## config.mk

```make
export PLATFORM = ihp-sg13g2
export DESIGN_NAME = summator_reg_flat
export DESIGN_NICKNAME = d
export VERILOG_FILES = /design/src/rtl/summator_reg_if.sv /design/src/rtl/summator_reg.sv /design/src/flat_wrapper.sv
export SDC_FILE = /design/constraint.sdc
export NUM_CORES = 1
export LEC_CHECK = 0
export BUFFER_PORTS_ARGS = -buffer_cell sg13g2_buf_2
export CORE_AREA = 18 18 81 84
export CTS_CLUSTER_DIAMETER = 50
export CTS_CLUSTER_SIZE = 5
export DETAILED_ROUTE_END_ITERATION = 7
export DIE_AREA = 0 0 99 102
export PLACE_DENSITY_LB_ADDON = 0.1
export SETUP_SLACK_MARGIN = 0.1
export SLEW_MARGIN = 20
export SYNTH_ARGS = -nofsm -noshare
export SYNTH_HDL_FRONTEND = slang
export SYNTH_SLANG_ARGS = --single-unit
```

## constraint.sdc

```tcl
create_clock -name clk -period 0.84 [get_ports clk]
set_input_delay 0.252 -clock clk [delete_from_list [all_inputs] [get_ports clk]]
set_output_delay 0.252 -clock clk [all_outputs]
set_load 0.01 [all_outputs]
```

## src/rtl/summator_reg_if.sv

```systemverilog
// Operand/sum bundle for the registered adder. The master side supplies the
// two unsigned operands and observes the registered sum; the slave side is
// the adder itself.
interface summator_reg_if #(
  parameter int reglength = 3
);
  logic [reglength-1:0] r1;
  logic [reglength-1:0] r2;
  logic [reglength:0]   summa;

  modport master (output r1, output r2, input summa);
  modport slave  (input r1, input r2, output summa);
endinterface

```

## src/rtl/summator_reg.sv

```systemverilog
// Registered unsigned adder: operands are captured on one edge, their sum is
// registered on the next, so a pair sampled at edge N shows on summa after
// edge N+1. Reset preloads the operand registers with r1val/r2val (truncated
// to reglength bits) and the sum register with their full-width sum, so a
// known value is present on summa for as long as reset is held.
module summator_reg #(
  parameter int          reglength = 3,
  parameter int unsigned r1val     = 0,
  parameter int unsigned r2val     = 0
) (
  input  logic           clk,
  input  logic           rst,
  summator_reg_if.slave  bus
);

  localparam logic [reglength-1:0] A_RST = r1val[reglength-1:0];
  localparam logic [reglength-1:0] B_RST = r2val[reglength-1:0];
  localparam logic [reglength:0]   S_RST = {1'b0, A_RST} + {1'b0, B_RST};

  logic [reglength-1:0] a_p0;
  logic [reglength-1:0] b_p0;
  logic [reglength:0]   s_p1;

  logic [reglength:0]   carry;
  logic [reglength-1:0] sum_bits;

  // Stage p0: capture operands every cycle; no enable, the pipe always moves.
  always_ff @(posedge clk or posedge rst) begin
    if (rst) begin
      a_p0 <= A_RST;
      b_p0 <= B_RST;
    end else begin
      a_p0 <= bus.r1;
      b_p0 <= bus.r2;
    end
  end

  // Ripple-carry chain of full-adder cells over the captured operands.
  assign carry[0] = 1'b0;

  genvar i;
  generate
    for (i = 0; i < reglength; i++) begin : g_fa
      assign sum_bits[i]  = a_p0[i] ^ b_p0[i] ^ carry[i];
      assign carry[i+1]   = (a_p0[i] & b_p0[i]) | (carry[i] & (a_p0[i] ^ b_p0[i]));
    end
  endgenerate

  // Stage p1: register the sum; the final carry lands in the MSB.
  always_ff @(posedge clk or posedge rst) begin
    if (rst) begin
      s_p1 <= S_RST;
    end else begin
      s_p1 <= {carry[reglength], sum_bits};
    end
  end

  assign bus.summa = s_p1;

endmodule

```

## src/flat_wrapper.sv

```systemverilog
// flat-port wrapper written by rule: the top's interface ports become plain ports
module summator_reg_flat 
#(
  parameter int          reglength = 3,
  parameter int unsigned r1val     = 0,
  parameter int unsigned r2val     = 0
)
  (clk, rst, bus_r1, bus_r2, bus_summa);
  summator_reg_if #(.reglength(reglength)) bus_i ();
  input  logic clk;
  input  logic rst;
  input wire logic [$bits(bus_i.r1)-1:0] bus_r1;
  input wire logic [$bits(bus_i.r2)-1:0] bus_r2;
  output wire logic [$bits(bus_i.summa)-1:0] bus_summa;
  assign bus_i.r1 = bus_r1;
  assign bus_i.r2 = bus_r2;
  assign bus_summa = bus_i.summa;
  summator_reg #(.reglength(reglength), .r1val(r1val), .r2val(r2val)) u_core (.clk(clk), .rst(rst), .bus(bus_i));
endmodule
```

==> impl_metrics.sql, run 1 <==
INSERT INTO impl_metrics (metric_group, metric, value, unit) VALUES
('status', 'outcome', 'complete, no violations', ''),
('final_layout', 'area_delta_synth_final', '22.8', '%'),
('floorplanning', 'design.portCount', '12', ''),
('hold_path', 'whs_endpoint', 'u_core.a_p0[0]$_DFF_PP0_', ''),
('place', 'globalplace.congestion', '0.490', ''),
('setup_path', 'r2r_start', 'u_core.a_p0[0]$_DFF_PP0_', ''),
('synth', 'basic_gate_share_of_the_synthesized_area_counting_and_or_nand_and_nor_cells', '6.94', '%'),
('final_layout', 'postLayoutCoreUtil', '19.2', '%'),
('floorplanning', 'tap_cells', '0', ''),
('setup_path', 'worstReg2RegEnd', 'u_core.bus.summa[2]$_DFF_PP0_', ''),
('routing', 'detail_route.wl_per_cell', '22.0', 'microns'),
('grt', 'grt_use_total', '1.38', '%'),
('pwr', 'pd_cells', '1160', 'mW/mm^2'),
('grt', 'first_global_vias', '210', ''),
('grt', 'metal4_usage', '0', '%'),
('routing', 'post_drt_via_cell_ratio', '4.79', ''),
('clock_tree', 'cts_hold_repair.buffers', '0', ''),
('timing', 'setup-violations-final', '0', ''),
('pwr', 'fin_total_pwr', '0.896', 'mW'),
('setup_path', 'r2r_slack', '180', 'ps'),
('grt', 'global_route.peak_usage_layer', 'Metal3', ''),
('timing', 'final_max_slew_viol_count', '0', ''),
('final_layout', 'antenna-diode-count', '0', ''),
('grt', 'grt.metal2_usage', '2.35', '%'),
('routing', 'routed-wl-metal4', '0', 'microns'),
('final_layout', 'final_common_cell', 'sg13g2_buf_2', ''),
('floorplanning', 'core-area', '0.00401', 'sq mm'),
('floorplanning', 'design.die.area', '0.0101', 'sq mm'),
('place', 'portBuffers', '11', ''),
('final_layout', 'nets_finish', '49', ''),
('setup_path', 'timing.critical_path.buf_inv', '1', ''),
('clock_tree', 'htreeDepth', '1', ''),
('clock_tree', 'postCtsSetupBuffers', '0', ''),
('setup_path', 'path_max_fanout', '1', ''),
('routing', 'drt.antenna.violating_nets', '0', ''),
('clock_tree', 'clkLatencyLatePin', '150', 'ps'),
('grt', 'grt_first_pass_wirelength', '1.32', 'mm'),
('synth', 'muxShareOfSynthArea', '0', '%'),
('clock_tree', 'clockRootBuffer', 'sg13g2_buf_2', ''),
('setup_path', 'critical_path_class', 'flop to output pin', ''),
('setup_path', 'path_cells', 'buf_2', ''),
('hold_path', 'hold-path-cell-count', '1', ''),
('routing', 'drt_iter0_drc', '13', ''),
('synth', 'netlist-cell-type-count', '11', ''),
('synth', 'synth_compound_gate_area_share', '4.91', '%'),
('clock_tree', 'post_cts_resize_count', '0', ''),
('final_layout', 'nFillCells', '296', ''),
('timing', 'hold_violations', '0', ''),
('setup_path', 'critPathMaxStageDelay', '180', 'ps'),
('timing', 'drv_fanout', '0', ''),
('run', 'max_cap_viols', '0', ''),
('setup_path', 'crit_family', 'flip-flops', ''),
('final_layout', 'sequential_cell_area', '490', 'sq um'),
('synth', 'mappedNetlistNets', '31', ''),
('grt', 'groute.layer.metal3.usage', '3.05', '%'),
('final_layout', 'layout-drive-gt1-share', '38.5', '%'),
('setup_path', 'setup.worst_path.end_class', 'output pin', ''),
('clock_tree', 'tritoncts.num_buffers', '3', ''),
('setup_path', 'r2r_cells', '3', ''),
('pwr', 'p_leak', '204', 'nW'),
('final_layout', 'number_of_standard_cells_in_the_final_layout_excluding_fillers', '39', ''),
('clock_tree', 'cts-root-to-sink-buffers', '2', ''),
('synth', 'yosysWarnings', '1', ''),
('setup_path', 'worst_setup_path_start_kind', 'flop', ''),
('clock_tree', 'clk_pin_slew_worst_paths', '50', 'ps'),
('synth', 'netlist_area', '628', 'sq um'),
('clock_tree', 'cts_tree', 'done', ''),
('synth', 'synth.ff_latch_count', '10', ''),
('timing', 'rsz0062_at_grt', 'no', ''),
('setup_path', 'required', '590', 'ps'),
('synth', 'combinational_family_with_the_most_area_after_synthesis', 'XOR/XNOR gates', '');
per-stage QoR:
stage / hold slack (ps) / setup WS [ps]
after floorplan: 267 / 228
after global placement: 289 / 191
after detailed placement: 280 / 188
after CTS: 171 / 154
after global routing: 161 / 129
final: 180 / 174
routing by layer:
metal   up-vias  part of all wire, %
Metal5        -                    0
Metal4        0                    0
Metal1      114                    -
Metal2       73                   41
Metal3        0                   59
cell type report:
cell class              instances  share of cell area, %
clock buffers                   3                   3.53
inverters                       1                  0.706
multi-input cells              12                   17.2
flip-flops and latches         10                   63.5
repair buffers                 13                   15.1
cells by family after synthesis:
group | count (synthesis)
AO/OA/AOI/OAI | 3
flip-flops | 10
AND/OR/NAND/NOR | 5
buffers and inverters | 1
XOR/XNOR | 4
where the power goes:
group / switching [mW] / internal [mW]
clock network: 0.0882 / 0.0708
logic: 0.0254 / 0.0340
registers: 0.00900 / 0.669
worst max path at each step:
stage          cells after the start                            end  slack, ps                           from
2_1_floorplan                      3  u_core.bus.summa[2]$_DFF_PP0_        230       u_core.b_p0[0]$_DFF_PP0_
3_3_place_gp                       3  u_core.bus.summa[2]$_DFF_PP0_        190       u_core.b_p0[0]$_DFF_PP0_
3_5_place_dp                       3  u_core.bus.summa[2]$_DFF_PP0_        190       u_core.b_p0[0]$_DFF_PP0_
4_1_cts                            1                   bus_summa[3]        150  u_core.bus.summa[3]$_DFF_PP0_
5_1_grt                            3  u_core.bus.summa[3]$_DFF_PP0_        130       u_core.b_p0[0]$_DFF_PP0_
6_report                           1                   bus_summa[3]        170  u_core.bus.summa[3]$_DFF_PP0_
worst reg2reg max path: cells and delay by family (launching register included):
kind,cells,stage delay (ps)
AOI/OAI and AO/OA,1,120
xor gates and xnor gates,1,110
DFF,1,210
and+or+nand+nor,1,90
Yosys cell counts:
library cell     instances  area, sq um
sg13g2_a21o_1            1         12.7
sg13g2_a21oi_1           1         9.07
sg13g2_and3_1            1         12.7
sg13g2_dfrbpq_1         10          490
sg13g2_inv_1             1         5.44
sg13g2_nand2_1           2         14.5
sg13g2_nor2_1            1         7.26
sg13g2_nor2b_1           1         9.07
sg13g2_o21ai_1           1         9.07
sg13g2_xnor2_1           2         29.0
sg13g2_xor2_1            2         29.0
registers in the layout (all words and copies together), names as in the netlist:
name	count
u_core.a_p0	3
u_core.bus.summa	4
u_core.b_p0	3
(Power assumes the default switching activity.)
==> run 2, diff against run 1 <==
Clock period 0.84 ns to 0.8 ns, I/O delays scaled along.
==> impl_metrics.sql, run 2 (synthesis results as in run 1) <==
INSERT INTO impl_metrics (metric_group, metric, value, unit) VALUES
('routing', 'vias', '208', ''),
('grt', 'grt_use_total', '1.52', '%'),
('routing', 'metal3_length', '523', 'microns'),
('setup_path', 'worstReg2RegEnd', 'u_core.bus.summa[2]$_DFF_PP0_', ''),
('floorplanning', 'initial_utilization', '15.7', '%'),
('final_layout', 'final_common_cell', 'sg13g2_buf_2', ''),
('place', 'portBuffers', '11', ''),
('timing', 'max_clock_freq', '1.48', 'GHz'),
('hold_path', 'whs_endpoint', 'u_core.a_p0[0]$_DFF_PP0_', ''),
('grt', 'pin_count_of_the_biggest_net_entering_global_routing', '7', ''),
('floorplanning', 'tap_cells', '0', ''),
('setup_path', 'r2r_cells', '3', ''),
('final_layout', 'layout-drive-gt1-share', '43.9', '%'),
('pwr', 'p_leak', '204', 'nW'),
('clock_tree', 'cts-root-to-sink-buffers', '2', ''),
('place', 'detailedPlacementHpwl', '757', 'microns'),
('routing', 'routed-wl-metal4', '0', 'microns'),
('timing', 'final_max_slew_viol_count', '0', ''),
('routing', 'drt.antenna.violating_nets', '0', ''),
('setup_path', 'worst_setup_path_start_kind', 'flop', ''),
('setup_path', 'required', '840', 'ps'),
('clock_tree', 'clockRootBuffer', 'sg13g2_buf_2', ''),
('hold_path', 'holdCritStartpoint', 'bus_r1[0]', ''),
('timing', 'final_worst_clock_skew', '1.56', 'ps'),
('hold_path', 'hold-path-cell-count', '1', ''),
('clock_tree', 'htreeDepth', '1', ''),
('pwr', 'pd_cells', '1210', 'mW/mm^2'),
('hold_path', 'holdCritPathClass', 'input port to flop', ''),
('routing', 'detail_route.drc_violations', '0', ''),
('grt', 'first_global_vias', '235', ''),
('setup_path', 'slowest_stage', 'sg13g2_dfrbpq_2', ''),
('setup_path', 'setup.worst_path.end_class', 'flop', ''),
('pwr', 'power.ir.vdd_worst', '4210', 'uV'),
('grt', 'overflow', '0', ''),
('routing', 'detailedRoute.firstPassIterationCount', '2', ''),
('clock_tree', 'clkLatencyLatePin', '160', 'ps'),
('timing', 'max_slew_margin', '94.1', '%'),
('final_layout', 'nets_finish', '51', ''),
('clock_tree', 'clk_pin_slew_worst_paths', '60', 'ps'),
('final_layout', 'area_delta_synth_final', '26.0', '%'),
('setup_path', 'path_cells', 'and3_1 > o21ai_1 > xnor2_1', ''),
('timing', 'finalSetupTns', '0', 'ps'),
('routing', 'drt_iter0_drc', '27', ''),
('floorplanning', 'chipHeight', '102', 'microns'),
('final_layout', 'postLayoutCoreUtil', '19.7', '%'),
('setup_path', 'critical_path_class', 'flop to flop', ''),
('floorplanning', 'design.portCount', '12', ''),
('timing', 'shortest_clock_period_the_worst_path_allows_after_layout', '673', 'ps'),
('setup_path', 'critPathMaxStageDelay', '200', 'ps'),
('floorplanning', 'rows', '17', ''),
('timing', 'hold_violations', '0', ''),
('grt', 'grt_antenna_before_repair', '0', ''),
('pwr', 'fin_total_pwr', '0.954', 'mW'),
('status', 'outcome', 'complete, no violations', ''),
('routing', 'post_drt_via_cell_ratio', '5.07', ''),
('grt', 'grt_first_pass_wirelength', '1.44', 'mm'),
('setup_path', 'crit_family', 'flip-flops', ''),
('setup_path', 'r2r_start', 'u_core.a_p0[0]$_DFF_PP0_', ''),
('timing', 'fin_crit_sh', '84.2', '%'),
('final_layout', 'largest_register_ffs', '4', ''),
('floorplanning', 'die_x', '99', 'microns'),
('place', 'globalplace.congestion', '0.489', ''),
('routing', 'detail_route.wl_per_cell', '23.9', 'microns'),
('final_layout', 'antenna-diode-count', '0', ''),
('clock_tree', 'tritoncts.num_buffers', '3', ''),
('setup_path', 'r2r_slack', '130', 'ps'),
('timing', 'tightestPinTransition', '147', 'ps'),
('floorplanning', 'core-area', '0.00401', 'sq mm'),
('final_layout', 'layout.cells.most_common_list', 'sg13g2_buf_2, sg13g2_dfrbpq_1, sg13g2_buf_1, sg13g2_dfrbpq_2', ''),
('setup_path', 'timing.critical_path.buf_inv', '0', ''),
('clock_tree', 'cts_tree', 'done', ''),
('setup_path', 'critPathArrivalTime', '710', 'ps'),
('setup_path', 'path_max_fanout', '3', ''),
('floorplanning', 'design.die.area', '0.0101', 'sq mm'),
('routing', 'routedLengthmetal2', '455', 'microns'),
('timing', 'drv_fanout', '0', ''),
('timing', 'setup-violations-final', '0', ''),
('run', 'max_cap_viols', '0', ''),
('timing', 'rsz0062_at_grt', 'yes', ''),
('clock_tree', 'clock-sinks', '10', ''),
('routing', 'routed_wirelength', '979', 'microns');
[run 2: stage by stage]
stage | instance area [sq um] | hold WS (ps) | setup WS [ps] | std cells
6_report | 791 | 163 | 127 | 41
2_1_floorplan | 628 | 267 | 188 | 23
3_5_place_dp | 744 | 289 | 107 | 36
5_1_grt | 791 | 142 | 83.5 | 41
4_1_cts | 775 | 156 | 105 | 39
3_3_place_gp | 744 | 278 | 120 | 36
[run 2: worst max-delay path by stage]
stage	start	endpoint	slack, ps	cells after the start
global route	u_core.a_p0[0]$_DFF_PP0_	u_core.bus.summa[2]$_DFF_PP0_	80	3
detailed placement	u_core.a_p0[0]$_DFF_PP0_	u_core.bus.summa[2]$_DFF_PP0_	110	3
floorplan	u_core.b_p0[0]$_DFF_PP0_	u_core.bus.summa[2]$_DFF_PP0_	190	3
global placement	u_core.b_p0[0]$_DFF_PP0_	u_core.bus.summa[2]$_DFF_PP0_	120	3
CTS	u_core.a_p0[0]$_DFF_PP0_	u_core.bus.summa[2]$_DFF_PP0_	110	3
finish	u_core.a_p0[0]$_DFF_PP0_	u_core.bus.summa[2]$_DFF_PP0_	130	3
[run 2: cell type report]
type,instances,area (sq um)
flip-flops and latches,10,495
multi-input cells,12,132
inverters,1,5.44
repair buffers,15,131
fillers,290,3220
clock buffers,3,27.2
[run 2: what timing repair did]
| action | 4_1_cts | 5_1_grt |
|---|---|---|
| resized for setup | 2 | 1 |
| hold buffers | 0 | 0 |
| setup buffers | 0 | 2 |
| pin swaps | 1 | 2 |
| setup endpoints to repair | 1 | 2 |
[run 2: power by group]
group,total (mW),switching [mW],internal [mW]
Combinational,0.0677,0.0305,0.0372
Clock,0.172,0.0977,0.0745
Sequential,0.714,0.00867,0.706
[run 2: layer usage]
| metal | up-vias | track usage (%) | share of wire [%] |
|---|---|---|---|
| Metal1 | 118 | - | - |
| Metal2 | 90 | 3.10 | 46 |
| Metal3 | 0 | 2.97 | 53 |
| Metal4 | 0 | 0 | 0 |
| Metal5 | - | 0 | 0 |
==> run 3, diff against run 2 <==
Settings changed: ABC_AREA from default to 1.
==> impl_metrics.sql, run 3 <==
INSERT INTO impl_metrics (metric_group, metric, value, unit) VALUES
('timing', 'fin_crit_sh', '82.0', '%'),
('setup_path', 'worst_setup_path_start_kind', 'flop', ''),
('final_layout', 'antenna-diode-count', '0', ''),
('clock_tree', 'clockRootBuffer', 'sg13g2_buf_2', ''),
('routing', 'detail_route.wl_per_cell', '20.0', 'microns'),
('setup_path', 'path_cells', 'buf_2', ''),
('hold_path', 'hold-path-cell-count', '1', ''),
('synth', 'basic_gate_share_of_the_synthesized_area_counting_and_or_nand_and_nor_cells', '12.5', '%'),
('final_layout', 'postLayoutCoreUtil', '20.4', '%'),
('timing', 'setup-violations-final', '0', ''),
('floorplanning', 'tap_cells', '0', ''),
('timing', 'rsz0062_at_grt', 'no', ''),
('routing', 'routed_wirelength', '961', 'microns'),
('grt', 'first_global_vias', '253', ''),
('floorplanning', 'die_x', '99', 'microns'),
('place', 'globalplace.congestion', '0.471', ''),
('timing', 'drv_fanout', '0', ''),
('setup_path', 'r2r_cells', '4', ''),
('clock_tree', 'clkLatencyLatePin', '160', 'ps'),
('timing', 'max_slew_margin', '94.4', '%'),
('synth', 'ys.flop_type', 'sg13g2_dfrbpq_1', ''),
('run', 'max_cap_viols', '0', ''),
('timing', 'max_clock_freq', '1.52', 'GHz'),
('final_layout', 'number_of_standard_cells_in_the_final_layout_excluding_fillers', '48', ''),
('setup_path', 'timing.critical_path.buf_inv', '1', ''),
('synth', 'synth_compound_gate_area_share', '2.72', '%'),
('setup_path', 'setup.worst_path.end_class', 'output pin', ''),
('final_layout', 'nets_finish', '58', ''),
('synth', 'netlist_area', '668', 'sq um'),
('pwr', 'pd_cells', '1160', 'mW/mm^2'),
('synth', 'muxShareOfSynthArea', '0', '%'),
('place', 'post-place-ws', '150', 'ps'),
('setup_path', 'critPathArrivalTime', '420', 'ps'),
('final_layout', 'final_common_cell', 'sg13g2_buf_2', ''),
('clock_tree', 'cts-root-to-sink-buffers', '2', ''),
('setup_path', 'path_max_fanout', '1', ''),
('floorplanning', 'chipHeight', '102', 'microns'),
('synth', 'number_of_cells_produced_by_synthesis', '32', ''),
('synth', 'yosys.area_share.xor_xnor', '6.52', '%'),
('synth', 'post_synth.cell_area_avg', '20.9', 'sq um'),
('clock_tree', 'htreeDepth', '1', ''),
('timing', 'tightestPinTransition', '141', 'ps'),
('status', 'outcome', 'complete, no violations', ''),
('routing', 'detail_route.drc_violations', '0', ''),
('grt', 'grt_use_total', '1.63', '%'),
('synth', 'yosysTopAreaCellShare', '73.4', '%'),
('synth', 'synth.ff_latch_count', '10', ''),
('timing', 'finalSetupTns', '0', 'ps'),
('final_layout', 'largest_register_ffs', '4', ''),
('floorplanning', 'design.die.area', '0.0101', 'sq mm'),
('grt', 'overflow', '0', ''),
('floorplanning', 'rows', '17', ''),
('pwr', 'power.ir.vdd_worst', '3800', 'uV'),
('setup_path', 'crit_family', 'flip-flops', ''),
('clock_tree', 'cts_tree', 'done', ''),
('clock_tree', 'tritoncts.num_buffers', '3', ''),
('floorplanning', 'design.portCount', '12', ''),
('timing', 'final_max_slew_viol_count', '0', ''),
('routing', 'drt.antenna.violating_nets', '0', ''),
('final_layout', 'area_delta_synth_final', '22.6', '%'),
('final_layout', 'layout-drive-gt1-share', '37.5', '%'),
('timing', 'post-route-worst-setup-slack', '144', 'ps'),
('clock_tree', 'cts_hold_repair.buffers', '0', ''),
('routing', 'drt_iter0_drc', '2', ''),
('floorplanning', 'core-area', '0.00401', 'sq mm'),
('routing', 'post_drt_via_cell_ratio', '4.69', ''),
('synth', 'post-synth-top-area-cell', 'sg13g2_dfrbpq_1', ''),
('synth', 'synth.most_common_cell', 'sg13g2_dfrbpq_1', ''),
('place', 'portBuffers', '11', ''),
('routing', 'detailedRoute.firstPassIterationCount', '3', ''),
('timing', 'hold_violations', '0', ''),
('synth', 'combinational_family_with_the_most_area_after_synthesis', 'simple AND/OR/NAND/NOR gates', ''),
('clock_tree', 'clk_pin_slew_worst_paths', '60', 'ps'),
('final_layout', 'layout.cells.most_common_list', 'sg13g2_buf_2, sg13g2_nand2_1, sg13g2_dfrbpq_1', ''),
('pwr', 'p_leak', '200', 'nW'),
('clock_tree', 'clock-sinks', '10', ''),
('synth', 'synthTopCellsByCount', 'sg13g2_dfrbpq_1, sg13g2_nand2_1, sg13g2_inv_1', ''),
('synth', 'synth.area.top_cells', 'sg13g2_dfrbpq_1, sg13g2_nand2_1, sg13g2_inv_1', ''),
('synth', 'synth-seq-area-share', '73.4', '%'),
('grt', 'grt_antenna_before_repair', '0', ''),
('synth', 'mappedNetlistNets', '40', ''),
('grt', 'grt_first_pass_wirelength', '1.57', 'mm'),
('floorplanning', 'initial_utilization', '16.7', '%'),
('setup_path', 'number_of_cells_on_the_critical_path', '1', ''),
('grt', 'pin_count_of_the_biggest_net_entering_global_routing', '6', ''),
('routing', 'vias', '225', ''),
('timing', 'shortest_clock_period_the_worst_path_allows_after_layout', '656', 'ps'),
('synth', 'yosysWarnings', '1', ''),
('synth', 'netlist-cell-type-count', '9', ''),
('place', 'dpl_cells', '45', ''),
('setup_path', 'required', '560', 'ps'),
('timing', 'final_worst_clock_skew', '2.74', 'ps'),
('setup_path', 'critical_path_class', 'flop to output pin', ''),
('hold_path', 'holdCritPathClass', 'input port to flop', ''),
('setup_path', 'critPathMaxStageDelay', '180', 'ps'),
('setup_path', 'slowest_stage', 'sg13g2_dfrbpq_1', '');
run 3: repair_timing:
| item | CTS | global route |
|---|---|---|
| endpoints found under the setup margin | 0 | 1 |
| setup buffers | 0 | 0 |
| resized for setup | 0 | 3 |
run 3: final cells by class:
type	instances	area, sq um
fillers	297	3190
flip-flops and latches	10	494
multi-input cells	16	151
repair buffers	13	114
inverters	6	32.7
clock buffers	3	27.2
run 3: metal layers:
metal | GRT usage [%] | vias to the layer above | wire (microns)
Metal5 | 0 | - | 0
Metal4 | 0 | 0 | 0
Metal1 | - | 134 | -
Metal2 | 3.81 | 91 | 511
Metal3 | 2.79 | 0 | 450
run 3: path summary, 6_finish.rpt:
kind / startpoint / endpoint / slack, ps
setup / recovery: u_core.bus.summa[2]$_DFF_PP0_ / bus_summa[2] / 140
hold / removal: bus_r1[2] / u_core.a_p0[2]$_DFF_PP0_ / 160
setup reg to reg: u_core.a_p0[0]$_DFF_PP0_ / u_core.bus.summa[2]$_DFF_PP0_ / 190
hold reg to reg: u_core.b_p0[0]$_DFF_PP0_ / u_core.bus.summa[0]$_DFF_PP0_ / 290
max in group asynchronous: rst / u_core.bus.summa[1]$_DFF_PP0_ / 320
min in group asynchronous: rst / u_core.b_p0[0]$_DFF_PP0_ / 450
run 3: kinds of logic (layout without fill, tap and decap cells):
| group | after synthesis | in the layout |
|---|---|---|
| and+or+nand+nor | 11 | 11 |
| buffers and inverters | 6 | 22 |
| DFF | 10 | 10 |
| AOI/OAI and AO/OA | 2 | 2 |
| xor gates and xnor gates | 3 | 3 |
run 3: power by group:
| group | internal, mW | total [mW] | switching [mW] |
|---|---|---|---|
| Clock | 0.0745 | 0.171 | 0.0963 |
| Sequential | 0.702 | 0.711 | 0.00906 |
| Combinational | 0.0346 | 0.0683 | 0.0337 |
run 3: worst reg2reg max path, delay by kind of cell (launching register included):
kind | cells | stage delay, ps
flip-flops | 1 | 210
AND/OR/NAND/NOR | 3 | 170
AO/OA/AOI/OAI | 1 | 130
run 3: per-stage QoR:
stage | area (sq um) | power, mW | hold slack [ps]
6_report | 818 | 0.951 | 163
5_1_grt | 818 | 0.991 | 145
4_1_cts | 809 | 0.957 | 159
3_5_place_dp | 782 | 0.788 | 283
3_3_place_gp | 782 | 0.789 | 285
2_1_floorplan | 668 | 0.751 | 258
